`config.mk`:
```
export PLATFORM = asap7
export DESIGN_NAME = serializer
export DESIGN_NICKNAME = d
export VERILOG_FILES = /design/src/rtl/serializer.sv
export SDC_FILE = /design/constraint.sdc
export NUM_CORES = 1
export LEC_CHECK = 0
export ABC_AREA = 0
export CORE_MARGIN = 2
export CORE_UTILIZATION = 50
export CORNER = TC
export DETAILED_ROUTE_END_ITERATION = 8
export DONT_BUFFER_PORTS = 1
export PLACE_DENSITY_LB_ADDON = 0.15
export SYNTH_ARGS = -nofsm -noshare
export SYNTH_HDL_FRONTEND = slang
export SYNTH_SLANG_ARGS = --single-unit
```
`constraint.sdc`:
```
# times in ps, capacitances in fF
create_clock -name clk_i -period 210 [get_ports clk_i]
set_clock_uncertainty 20 [all_clocks]
set_input_delay 42 -clock clk_i [delete_from_list [all_inputs] [get_ports clk_i]]
set_output_delay 42 -clock clk_i [all_outputs]
set_load 3 [all_outputs]
```
`src/rtl/serializer.sv`:
```
// serializer: parallel-to-serial converter, emits N bits of a DATA_W word MSB-first, one per clock
// Ports:
//   clk_i          rising-edge clock
//   arst_i         asynchronous active-high reset
//   data_i         parallel word, bit DATA_W-1 sent first
//   data_mod_i     number of bits to send from the MSB, 0 means all DATA_W bits
//   data_val_i     request strobe, accepted when busy_o is low
//   ser_data_o     serial bit, 0 whenever ser_data_val_o is low
//   ser_data_val_o ser_data_o is valid this cycle
//   busy_o         a request presented now would be ignored
module serializer #(
  parameter  int DATA_W = 16,
  localparam int MOD_W  = $clog2(DATA_W)
) (
  input  logic              clk_i,
  input  logic              arst_i,
  input  logic [DATA_W-1:0] data_i,
  input  logic [MOD_W-1:0]  data_mod_i,
  input  logic              data_val_i,
  output logic              ser_data_o,
  output logic              ser_data_val_o,
  output logic              busy_o
);
  localparam int CNT_W = MOD_W + 1;
  localparam logic [CNT_W-1:0] FULL = CNT_W'(DATA_W);
  typedef enum logic {IDLE, SHIFT} state_t;
  state_t            state;
  logic [DATA_W-1:0] shreg;
  logic [CNT_W-1:0]  cnt;
  logic [CNT_W-1:0]  n;
  logic              accept;
  // a count above DATA_W (only possible for non-power-of-two widths) is clamped to a full word
  always_comb begin
    n      = (data_mod_i == '0 || {1'b0, data_mod_i} > FULL) ? FULL : {1'b0, data_mod_i};
    accept = data_val_i && !busy_o;
  end
  // cnt holds the bits still to be shown, including the one currently on ser_data_o;
  // busy_o drops when the next cycle will be the last bit so a reload can follow without a gap
  always_ff @(posedge clk_i or posedge arst_i)
    if (arst_i) begin
      state          <= IDLE;
      shreg          <= '0;
      cnt            <= '0;
      ser_data_o     <= 1'b0;
      ser_data_val_o <= 1'b0;
      busy_o         <= 1'b0;
    end else if (accept) begin
      state          <= SHIFT;
      shreg          <= data_i << 1;
      cnt            <= n;
      ser_data_o     <= data_i[DATA_W-1];
      ser_data_val_o <= 1'b1;
      busy_o         <= n != CNT_W'(1);
    end else if (state == SHIFT && cnt != CNT_W'(1)) begin
      shreg          <= shreg << 1;
      cnt            <= cnt - 1'b1;
      ser_data_o     <= shreg[DATA_W-1];
      ser_data_val_o <= 1'b1;
      busy_o         <= cnt != CNT_W'(2);
    end else begin
      state          <= IDLE;
      shreg          <= '0;
      cnt            <= '0;
      ser_data_o     <= 1'b0;
      ser_data_val_o <= 1'b0;
      busy_o         <= 1'b0;
    end
endmodule

```
==> out/summary.log, run 1 <==
[final_layout] net count reported at finish 209
[pwr] total power divided by cell area 28400 nW/um^2
[final_layout] final core area utilization 0.808
[routing] routed vias/inst 6.29
[clock_network] TritonCTS clock tree built
[yosys] most common cell in the netlist DFFASRHQNx1
[die] Core Area 30.6 sq um
[routing] total routed wirelength 411 um
[clock_network] Clock Sink Count 24
[critical_path] Critical-path top delay cell DFFASRHQNx1
[yosys] dominant synthesized flop cell DFFASRHQNx1
[sta] relative max-transition margin 0.774
[critical_path] CP Data Required Time 148 ps
[yosys] most numerous cell types in the synthesized netlist 24 x DFFASRHQNx1, 15 x NOR2x1, 11 x AO32x1
[yosys] Compound-Gate Fraction of Synth Area 0.196
[yosys] XOR/XNOR share of the synthesized area 0.0292
[hold_path] type of the worst min-delay path in -> reg
[sta] setup TNS -335 ps
[global_route] total routing resource utilization after global routing 0.0522
[yosys] post-synthesis sequential area ratio 0.551
[yosys] most area-consuming cells after synthesis DFFASRHQNx1 55%, NOR2x1 8.0%, AO32x1 7.8%
[clock_network] H-Tree Depth 1
[place] dpl hpwl 246 um
[outcome] result of the run finished with violations
[routing] remaining antenna violation count 0
[yosys] average instance area after synthesis 0.170 sq um
[yosys] distinct cell type count after synthesis 22
[yosys] synthesis-stage register bit count 24
[yosys] Synth top area share 0.551
[die] Placement Rows 20
[final_layout] number of antenna repair diodes 0
[place] gpl congestion 0.505
[yosys] Simple-Gate Fraction of Synth Area 0.155
[routing] total iterations of the first detailed-routing run 4
[sta] endpoints failing hold 0
[sta] Final WS setup -24.1 ps
[routing] via total after detailed routing 1416
[die] number of placed I/O pins 26
[pwr] IR Drop Worst-Case VDD 17.2 mV
[clock_network] number of buffers between clock root and the deepest sink 2
[clock_network] clock buffer count from CTS 3
[critical_path] Worst Setup Start Kind flop
[sta] unrepaired setup endpoints after global routing yes
[final_layout] Filler Cells Inserted 119
[critical_path] class of the most critical setup path reg -> out
[critical_path] worst-path fanout max 2
[routing] detail-routed net length per standard cell 1.83 um
[clock_network] insertion delay to the later sink of the worst-skew pair 51 ps
[yosys] warning count from the yosys run 1
[final_layout] non-filler cells in the finished layout 225
[yosys] Synth async-reset ratio 1.00
[die] Chip Width 9.75 um
[die] starting density of the core 0.539
[global_route] vias in the first global route 1338
[routing] DRC Markers 0
[yosys] Post-Synthesis Cell Area 16.5 sq um
[clock_network] clock input transition at the sequential cells of the worst setup and hold paths 45 ps
[global_route] first-pass GRT wire length 659 um
[sta] Tightest Pin Transition 72.4 ps
[critical_path] worst path cell trace BUFx3 -> INVx2 -> BUFx6f
[outcome] violated checks negative setup slack
[die] die footprint 95.0 sq um
[sta] share of the clock period used by the worst path after layout 1.11
[place] number of port buffers 0
[critical_path] Worst path max stage delay 69 ps
[yosys] post-synthesis cell count 97
[critical_path] kind of end point of the critical path primary output
[final_layout] final instance area 24.7 sq um
[sta] # setup viols final 24
[final_layout] ratio of cells with drive above 1 in the final layout 0.514
[place] instance count after placement with tap cells included 167
[global_route] pin count of the biggest net entering global routing 25
[sta] Achievable Freq 4.27 GHz
[die] Die Span Y 9.75 um
[critical_path] Data arrival, critical path 172 ps
[sta] Final Max Slew Viols 0
[yosys] adder-cell share of the synthesized area 0
[final_layout] Area Growth Syn to Fin 49.8%
[sta] final critical-path required period 234 ps
[pwr] leakage power 0.0162 uW
[clock_network] root buffer cell BUFx2
[global_route] Overflow after GRT 0
[routing] DRC marker count from the first detailed-route iteration 32
[pwr] power after layout 702 uW
[job] number of maximum-capacitance violations 0
[yosys] cell type with the highest aggregate area in the netlist DFFASRHQNx1
[place] Cell Area, Placed 19.4 sq um
[yosys] main combinational cell family by area after synthesis compound AO/OA/AOI/OAI gates
-- worst max-delay path, delay by kind of cell, from the launching register on --
kind / cells / cell delay, ps
flip-flops: 1 / 69
buffers and inverters: 3 / 51
-- worst paths after layout --
path | slack (ps) | startpoint | depth (start not counted) | end
hold reg to reg | 43 | shreg[14] | 2 | shreg[15]
hold / removal | 4 | data_mod_i[0] | 3 | cnt[0]
min in group asynchronous | 10 | arst_i | 4 | shreg[8]
setup / recovery | -24 | busy_o | 3 | busy_o
setup reg to reg | -24 | busy_o | 6 | cnt[3]
max in group asynchronous | 131 | arst_i | 4 | cnt[0]
-- cells by family (layout without fill, tap and decap cells) --
kind of cell	Yosys count	count (layout)
DFF	24	24
buffers and inverters	17	79
other	1	24
xor gates and xnor gates	3	3
and+or+nand+nor	26	26
AOI/OAI and AO/OA	26	29
-- cells in the final DEF, fill, tap and decap left out, types with 2 or more instances in the layout --
cell type	instances
AND3x1	3
AO21x1	3
AO32x1	11
AO32x2	7
BUFx2	47
BUFx3	17
BUFx6f	4
DFFASRHQNx1	24
INVx1	8
NOR2x1	15
OA31x2	5
OR2x6	2
TIEHIx1	24
XNOR2x2	3
-- per-stage QoR --
stage | worst slack [ps] | hold slack [ps]
after floorplan | -19.9 | 25.0
after global placement | -17.8 | 25.6
after detailed placement | -20.9 | 25.9
after CTS | -23.1 | 4.02
after global routing | -29.4 | 3.10
final | -24.1 | 4.27
-- final cells by class --
cell class                      instances  area, sq um  area share
Tap cell                               40         1.17      0.0472
Clock buffer                            3        0.219     0.00884
Inverter                                9        0.408      0.0165
Multi-Input combinational cell         58         7.17       0.290
Sequential cell                        24         9.10       0.368
Clock inverter                          1       0.0729     0.00295
Timing Repair Buffer                   66         5.54       0.224
Tie cell                               24         1.05      0.0425
-- repair_timing --
action,4_1_cts,5_1_grt
hold buffers,44,0
pin swaps,8,3
setup endpoints to repair,22,25
setup buffers,5,2
resized for setup,6,5
endpoints found under the hold margin,46,0
gates cloned,3,0
-- power breakdown --
part / internal, uW / leakage [uW] / switching [uW]
logic: 231 / 0.0120 / 172
clock network: 16.9 / 0.000281 / 43.6
registers: 205 / 0.00391 / 33.2
-- registers in the layout, indices dropped and copies added (netlist names) --
signal / count
cnt: 5
ser_data_o: 1
shreg: 15
busy_o: 1
ser_data_val_o: 1
state: 1
-- metal layers --
| metal | up-vias | GRT usage | wire length, um |
|---|---|---|---|
| M7 | - | 0 | 0 |
| M6 | 0 | 0 | 0 |
| M5 | 0 | 0.0173 | 15 |
| M4 | 14 | 0.0229 | 55 |
| M3 | 120 | 0.109 | 215 |
| M2 | 778 | 0.104 | 124 |
| M1 | 504 | - | - |
Power figures use the tool's default switching activity.
==> run 2: changes to the inputs <==
--- a/config.mk
+++ b/config.mk
@@ -6,11 +6,13 @@
 export NUM_CORES = 1
 export LEC_CHECK = 0
 export ABC_AREA = 0
+export CORE_ASPECT_RATIO = 1.2
 export CORE_MARGIN = 2
 export CORE_UTILIZATION = 50
 export CORNER = TC
 export DETAILED_ROUTE_END_ITERATION = 8
 export DONT_BUFFER_PORTS = 1
+export GPL_ROUTABILITY_DRIVEN = 0
 export PLACE_DENSITY_LB_ADDON = 0.15
 export SYNTH_ARGS = -nofsm -noshare
 export SYNTH_HDL_FRONTEND = slang
==> constraint.sdc (replaced) <==
# times in ps, capacitances in fF
create_clock -name clk_i -period 250 [get_ports clk_i]
set_clock_uncertainty 20 [all_clocks]
set_input_delay 50 -clock clk_i [delete_from_list [all_inputs] [get_ports clk_i]]
set_output_delay 50 -clock clk_i [all_outputs]
set_load 3 [all_outputs]
==> run 2 against run 1 <==
Net effect:
- non-clock buffer count decreased by 19
- cell count decreased by 8.0%
- the run now ends clean
- setup slack improved by 32 ps
- critical path type unchanged
- critical path depth decreased by 1
==> out/summary.log, run 2 (synthesis gave the netlist of run 1 again) <==
[outcome] result of the run complete, no violations [was finished with violations]
[routing] routed vias/inst 5.77 [was 6.29]
[critical_path] class of the most critical setup path reg -> out [unchanged]
[die] Die Span Y 10.3 um [was 9.75 um]
[critical_path] Worst Setup Start Kind flop [unchanged]
[place] dpl hpwl 220 um [was 246 um]
[die] Core Area 30.8 sq um [was 30.6 sq um]
[pwr] total power divided by cell area 22800 nW/um^2 [was 28400 nW/um^2]
[sta] # setup viols final 0 [was 24]
[final_layout] max FFs per register 15 [unchanged]
[critical_path] kind of end point of the critical path primary output [unchanged]
[critical_path] Critical-path top delay cell DFFASRHQNx1 [unchanged]
[sta] Final WS setup 8.01 ps [was -24.1 ps]
[routing] detail-routed net length per standard cell 1.58 um [was 1.83 um]
[final_layout] Top reg by flops shreg [unchanged]
[pwr] clock network power share 0.118 [was 0.086]
[final_layout] registers with the most flip-flops shreg x15, cnt x5 [unchanged]
[sta] relative max-transition margin 0.675 [was 0.774]
[sta] share of the clock period used by the worst path after layout 0.968
[sta] unrepaired setup endpoints after global routing no [was yes]
[global_route] first-pass GRT wire length 523 um [was 659 um]
[routing] total routed wirelength 328 um [was 411 um]
[final_layout] commonest cells after routing, fill and taps aside 45 x BUFx2, 24 x DFFASRHQNx1, 24 x TIEHIx1, 15 x NOR2x1, 11 x AO32x1 [was 47 x BUFx2, 24 x DFFASRHQNx1, 24 x TIEHIx1, 17 x BUFx3, 15 x NOR2x1]
[global_route] vias in the first global route 1143 [was 1338]
[die] number of placed I/O pins 26 [unchanged]
[final_layout] number of antenna repair diodes 0 [unchanged]
[routing] DRC marker count from the first detailed-route iteration 46 [was 32]
[global_route] total routing resource utilization after global routing 0.0412 [was 0.0522]
[place] instance count after placement with tap cells included 159 [was 167]
[sta] worst hold slack across all endpoints 1.96 ps [was 4.27 ps]
[clock_network] number of buffers between clock root and the deepest sink 2 [unchanged]
[routing] via total after detailed routing 1195 [was 1416]
[clock_network] root buffer cell BUFx2 [unchanged]
[die] die footprint 95.1 sq um [was 95.0 sq um]
[pwr] internal power consumption 330 uW [was 453 uW]
[clock_network] TritonCTS clock tree built [unchanged]
[sta] Final Max Slew Viols 0 [unchanged]
[clock_network] insertion delay to the later sink of the worst-skew pair 49 ps [was 51 ps]
[sta] final critical-path required period 242 ps
[die] starting density of the core 0.536 [was 0.539]
[pwr] total net switching power 172 uW [was 249 uW]
[sta] Achievable Freq 4.13 GHz
[sta] Tightest Pin Transition 104 ps [was 72.4 ps]
[critical_path] CP Data Required Time 180 ps [was 148 ps]
[place] dpl ws 4.51 ps [was -20.9 ps]
[routing] DRC Markers 0 [unchanged]
[routing] total iterations of the first detailed-routing run 3 [was 4]
[clock_network] clock input transition at the sequential cells of the worst setup and hold paths 39 ps [was 45 ps]
[hold_path] type of the worst min-delay path in -> async [was in -> reg]
[critical_path] worst-path fanout max 20 [was 2]
[final_layout] Area Growth Syn to Fin 33.7% [was 49.8%]
[critical_path] Data arrival, critical path 172 ps [about the same]
[job] number of maximum-capacitance violations 0 [unchanged]
[clock_network] H-Tree Depth 1 [unchanged]
[global_route] Overflow after GRT 0 [unchanged]
[final_layout] Filler Cells Inserted 157 [was 119]
[final_layout] net count reported at finish 187 [was 209]
[final_layout] leading cell type in the layout, fill and taps excluded BUFx2 [unchanged]
[pwr] IR Drop Worst-Case VDD 12.3 mV [was 17.2 mV]
[sta] setup TNS 0 ps [was -335 ps]
[final_layout] non-filler cells in the finished layout 207 [was 225]
[critical_path] Worst path max stage delay 71 ps [was 69 ps]
[place] number of port buffers 0 [unchanged]
[final_layout] ratio of cells with drive above 1 in the final layout 0.442 [was 0.514]
[sta] endpoints failing hold 0 [unchanged]
[clock_network] Clock Sink Count 24 [unchanged]
[die] Chip Width 9.24 um [was 9.75 um]
[pwr] leakage power 0.0130 uW [was 0.0162 uW]
[die] Placement Rows 22 [was 20]
[pwr] net switching fraction of the power 0.343 [was 0.355]
[clock_network] clock buffer count from CTS 3 [unchanged]
[critical_path] worst path cell trace BUFx6f -> INVx2 [was BUFx3 -> INVx2 -> BUFx6f]
[routing] remaining antenna violation count 0 [unchanged]
[pwr] share of total power in combinational logic 0.474 [was 0.574]
[global_route] pin count of the biggest net entering global routing 25 [unchanged]
[critical_path] count of buffer and inverter cells on the critical path 2 [was 3]
[pwr] Sequential Power Share 0.408 [was 0.340]
[critical_path] Worst path top cell family by delay flip-flops [unchanged]
## run 2: path summary, 6_finish.rpt
kind / start / to / slack (ps) / depth (start not counted)
worst max-delay path: busy_o / busy_o / 8 / 2
worst min-delay path: arst_i / shreg[10] / 2 / 3
worst max register to register: cnt[4] / shreg[11] / 12 / 3
worst min register to register: shreg[1] / shreg[2] / 47 / 2
max in group asynchronous: arst_i / shreg[8] / 182 / 3
min in group clk_i: data_i[0] / shreg[1] / 6 / 3
## run 2: tightest hold or removal path, delay by kind of cell
kind                   cells  cell delay (ps)
buffers and inverters      3               60
## run 2: power groups by stage
stage / Clock [uW] / Combinational [uW] / Sequential, uW
after floorplan: 0 / 198 / 206
after global placement: 0 / 200 / 211
after detailed placement: 0 / 202 / 211
after CTS: 59.4 / 232 / 206
after global routing: 62.8 / 249 / 208
final: 59.2 / 238 / 205
## run 2: cell type report
| type | count | area (sq um) | area share |
|---|---|---|---|
| Inverter | 9 | 0.408 | 0.0185 |
| Tie cell | 24 | 1.05 | 0.0476 |
| Timing Repair Buffer | 47 | 3.56 | 0.161 |
| Sequential cell | 24 | 9.10 | 0.412 |
| Tap cell | 44 | 1.28 | 0.0581 |
| Multi-Input combinational cell | 55 | 6.28 | 0.285 |
| Clock buffer | 4 | 0.394 | 0.0178 |
## run 2: layer usage
| metal | routed length (um) | GRT usage | share of wire |
|---|---|---|---|
| M4 | 36 | 0.0176 | 0.11 |
| M2 | 111 | 0.0788 | 0.34 |
| M7 | 0 | 0 | 0 |
| M3 | 154 | 0.0820 | 0.47 |
| M6 | 0 | 0 | 0 |
| M5 | 26 | 0.0229 | 0.079 |
## run 2: timing repair
action                     4_1_cts  5_1_grt
gates resized for setup          0        1
hold buffers                    35        7
hold endpoints to repair        45        7
setup buffers                    1        1
setup endpoints to repair        7        3
## run 2: through the flow
step	instance area [sq um]	power (uW)	util
finish	22.1	502	0.717
CTS	21.5	497	0.697
global placement	18.4	410	0.598
global route	22.1	520	0.717
floorplan	17.5	404	-
detailed placement	18.4	414	0.598
==> run 3: changes to the inputs <==
--- a/config.mk
+++ b/config.mk
@@ -14,6 +14,7 @@
 export DONT_BUFFER_PORTS = 1
 export GPL_ROUTABILITY_DRIVEN = 0
 export PLACE_DENSITY_LB_ADDON = 0.15
+export SETUP_SLACK_MARGIN = 50.0
 export SYNTH_ARGS = -nofsm -noshare
 export SYNTH_HDL_FRONTEND = slang
 export SYNTH_SLANG_ARGS = --single-unit
==> run 3 against run 2 <==
Net effect:
- design area grew 13%
- sequential share of layout area shrank 4.7 points
- utilization grew 9.1 points
- sequential cell count is the same
- routed wire length grew 29%
- setup slack gained 13 ps
- first-iteration DRC count grew 20%
- combinational power grew 42%
- critical path type unchanged
- largest power group unchanged
==> out/summary.log, run 3 (synthesis gave the netlist of run 1 again) <==
[final_layout] net count reported at finish 208 [was 187]
[clock_network] TritonCTS clock tree built [unchanged]
[pwr] total power divided by cell area 23700 nW/um^2 [was 22800 nW/um^2]
[critical_path] Worst Setup Start Kind flop [unchanged]
[critical_path] RR Endpoint shreg[14] [was shreg[11]]
[sta] relative max-transition margin 0.770 [was 0.675]
[critical_path] worst-path fanout max 2 [was 20]
[clock_network] number of buffers between clock root and the deepest sink 2 [unchanged]
[clock_network] insertion delay to the later sink of the worst-skew pair 50 ps [was 49 ps]
[clock_network] clock input transition at the sequential cells of the worst setup and hold paths 40 ps [was 39 ps]
[die] Core Area 30.8 sq um [unchanged]
[clock_network] root buffer cell BUFx2 [unchanged]
[hold_path] Hold Crit Start data_mod_i[3]
[hold_path] type of the worst min-delay path in -> reg [was in -> async]
[clock_network] Clock Sink Count 24 [unchanged]
[final_layout] Top reg by flops shreg [unchanged]
[sta] endpoints failing hold 0 [unchanged]
[routing] detail-routed net length per standard cell 1.86 um [was 1.58 um]
[pwr] IR Drop Worst-Case VDD 15.2 mV [was 12.3 mV]
[job] number of maximum-capacitance violations 0 [unchanged]
[routing] routed length on M2 125 um [was 111 um]
[critical_path] Data arrival, critical path 159 ps [was 172 ps]
[die] Die Span Y 10.3 um [unchanged]
[die] Placement Rows 22 [unchanged]
[place] number of port buffers 0 [unchanged]
[sta] # setup viols final 0 [unchanged]
[routing] remaining antenna violation count 0 [unchanged]
[routing] M4 routed WL 49 um [was 36 um]
[die] Chip Width 9.24 um [unchanged]
[global_route] Overflow after GRT 0 [unchanged]
[global_route] vias in the first global route 1306 [was 1143]
[final_layout] Area Growth Syn to Fin 50.8% [was 33.7%]
[final_layout] commonest cells after routing, fill and taps aside 48 x BUFx2, 24 x DFFASRHQNx1, 24 x TIEHIx1, 15 x NOR2x1, 13 x BUFx3 [was 45 x BUFx2, 24 x DFFASRHQNx1, 24 x TIEHIx1, 15 x NOR2x1, 11 x AO32x1]
[critical_path] class of the most critical setup path reg -> out [unchanged]
[global_route] first-pass GRT wire length 660 um [was 523 um]
[sta] final critical-path required period 229 ps [was 242 ps]
[place] Cell Area, Placed 18.4 sq um [about the same]
[hold_path] worst hold path cell count 3
[pwr] leakage power 0.0162 uW [was 0.0130 uW]
[final_layout] registers with the most flip-flops shreg x15, cnt x5 [unchanged]
[final_layout] Filler Cells Inserted 135 [was 157]
[critical_path] R2R setup slack 25 ps [was 12 ps]
[final_layout] final instance area 24.9 sq um [was 22.1 sq um]
[pwr] power after layout 590 uW [was 502 uW]
[sta] worst hold slack across all endpoints 6.46 ps [was 1.96 ps]
[clock_network] H-Tree Depth 1 [unchanged]
[routing] total iterations of the first detailed-routing run 3 [unchanged]
[final_layout] leading cell type in the layout, fill and taps excluded BUFx2 [unchanged]
[routing] DRC Markers 0 [unchanged]
[final_layout] ratio of cells with drive above 1 in the final layout 0.522 [was 0.442]
[sta] setup TNS 0 ps [unchanged]
[final_layout] max FFs per register 15 [unchanged]
[place] dpl hpwl 221 um [was 220 um]
[critical_path] worst-case reg-to-reg path depth 3 [unchanged]
[routing] routed vias/inst 5.91 [was 5.77]
[clock_network] clock buffer count from CTS 3 [unchanged]
[sta] unrepaired setup endpoints after global routing yes [was no]
[hold_path] worst-case hold path end point cnt[4]
[routing] total routed wirelength 423 um [was 328 um]
[routing] M3 routed WL 230 um [was 154 um]
[global_route] total routing resource utilization after global routing 0.0527 [was 0.0412]
[critical_path] beginning of the worst register-to-register path cnt[3] [was cnt[4]]
[die] number of placed I/O pins 26 [unchanged]
[critical_path] CP Data Required Time 180 ps [about the same]
[sta] share of the clock period used by the worst path after layout 0.914 [was 0.968]
[final_layout] number of antenna repair diodes 0 [unchanged]
[sta] Achievable Freq 4.37 GHz [was 4.13 GHz]
[sta] Tightest Pin Transition 73.7 ps [was 104 ps]
[routing] via total after detailed routing 1347 [was 1195]
[outcome] result of the run complete, no violations [unchanged]
[critical_path] launching element of the worst setup path busy_o [unchanged]
[critical_path] kind of end point of the critical path primary output [unchanged]
[global_route] pin count of the biggest net entering global routing 25 [unchanged]
[final_layout] final core area utilization 0.808 [was 0.717]
[routing] DRC marker count from the first detailed-route iteration 55 [was 46]
[sta] Final Max Slew Viols 0 [unchanged]
[die] die footprint 95.1 sq um [unchanged]
[die] starting density of the core 0.536 [unchanged]
-- run 3: changes by cell type in the layout (fill, tap and decap cells not counted), sizes merged --
cell  previous run  this run
BUF             51        67
AND2             2         3
OA31             2         5
INV              9        10
-- run 3: through the flow --
step / worst slack [ps] / cells
final: 21.4 / 228
after global placement: 16.9 / 159
after detailed placement: 13.8 / 159
after global routing: 16.0 / 228
after floorplan: 20.2 / 120
after CTS: 22.6 / 215
-- run 3: how the worst max path moves through the flow --
stage	end	slack, ps	cells after the start
2_1_floorplan	shreg[10]	20	4
3_3_place_gp	shreg[9]	17	3
3_5_place_dp	shreg[9]	14	3
4_1_cts	busy_o	23	2
5_1_grt	busy_o	16	2
6_report	busy_o	21	2
-- run 3: metal layers --
metal	vias to the layer above	share of wire	global-route usage
M6	0	0	0
M3	98	0.54	0.113
M4	15	0.12	0.0180
M2	731	0.30	0.104
M7	-	0	0
M1	503	-	-
M5	0	0.038	0.0196
-- run 3: cell type report --
| cell class | count | area (sq um) | area share |
|---|---|---|---|
| Multi-Input combinational cell | 59 | 7.41 | 0.298 |
| Clock buffer | 3 | 0.219 | 0.00879 |
| Sequential cell | 24 | 9.10 | 0.366 |
| Inverter | 9 | 0.467 | 0.0187 |
| Tap cell | 44 | 1.28 | 0.0516 |
| Timing Repair Buffer | 64 | 5.29 | 0.213 |
| Tie cell | 24 | 1.05 | 0.0422 |
| Clock inverter | 1 | 0.0729 | 0.00293 |
-- run 3: worst max-delay path, stage by stage, from the launching register on --
cell and delay [ps]:
DFFASRHQNx1 73, BUFx6f 26, INVx4 9
-- run 3: power breakdown --
part | total (uW) | internal (uW) | leakage [uW] | switching [uW]
Combinational | 339 | 191 | 0.0120 | 148
Sequential | 202 | 172 | 0.00391 | 29.5
Clock | 49.3 | 14.2 | 0.000281 | 35.1
Total | 590 | 378 | 0.0162 | 212
-- run 3: what timing repair did --
action / CTS / global route
setup buffers: 10 / 5
hold buffers: 38 / 7
endpoints found under the hold margin: 45 / 13
gates resized for setup: 10 / 12
setup endpoints to repair: 25 / 27
pin swaps: 6 / 10
cloned: 4 / 1
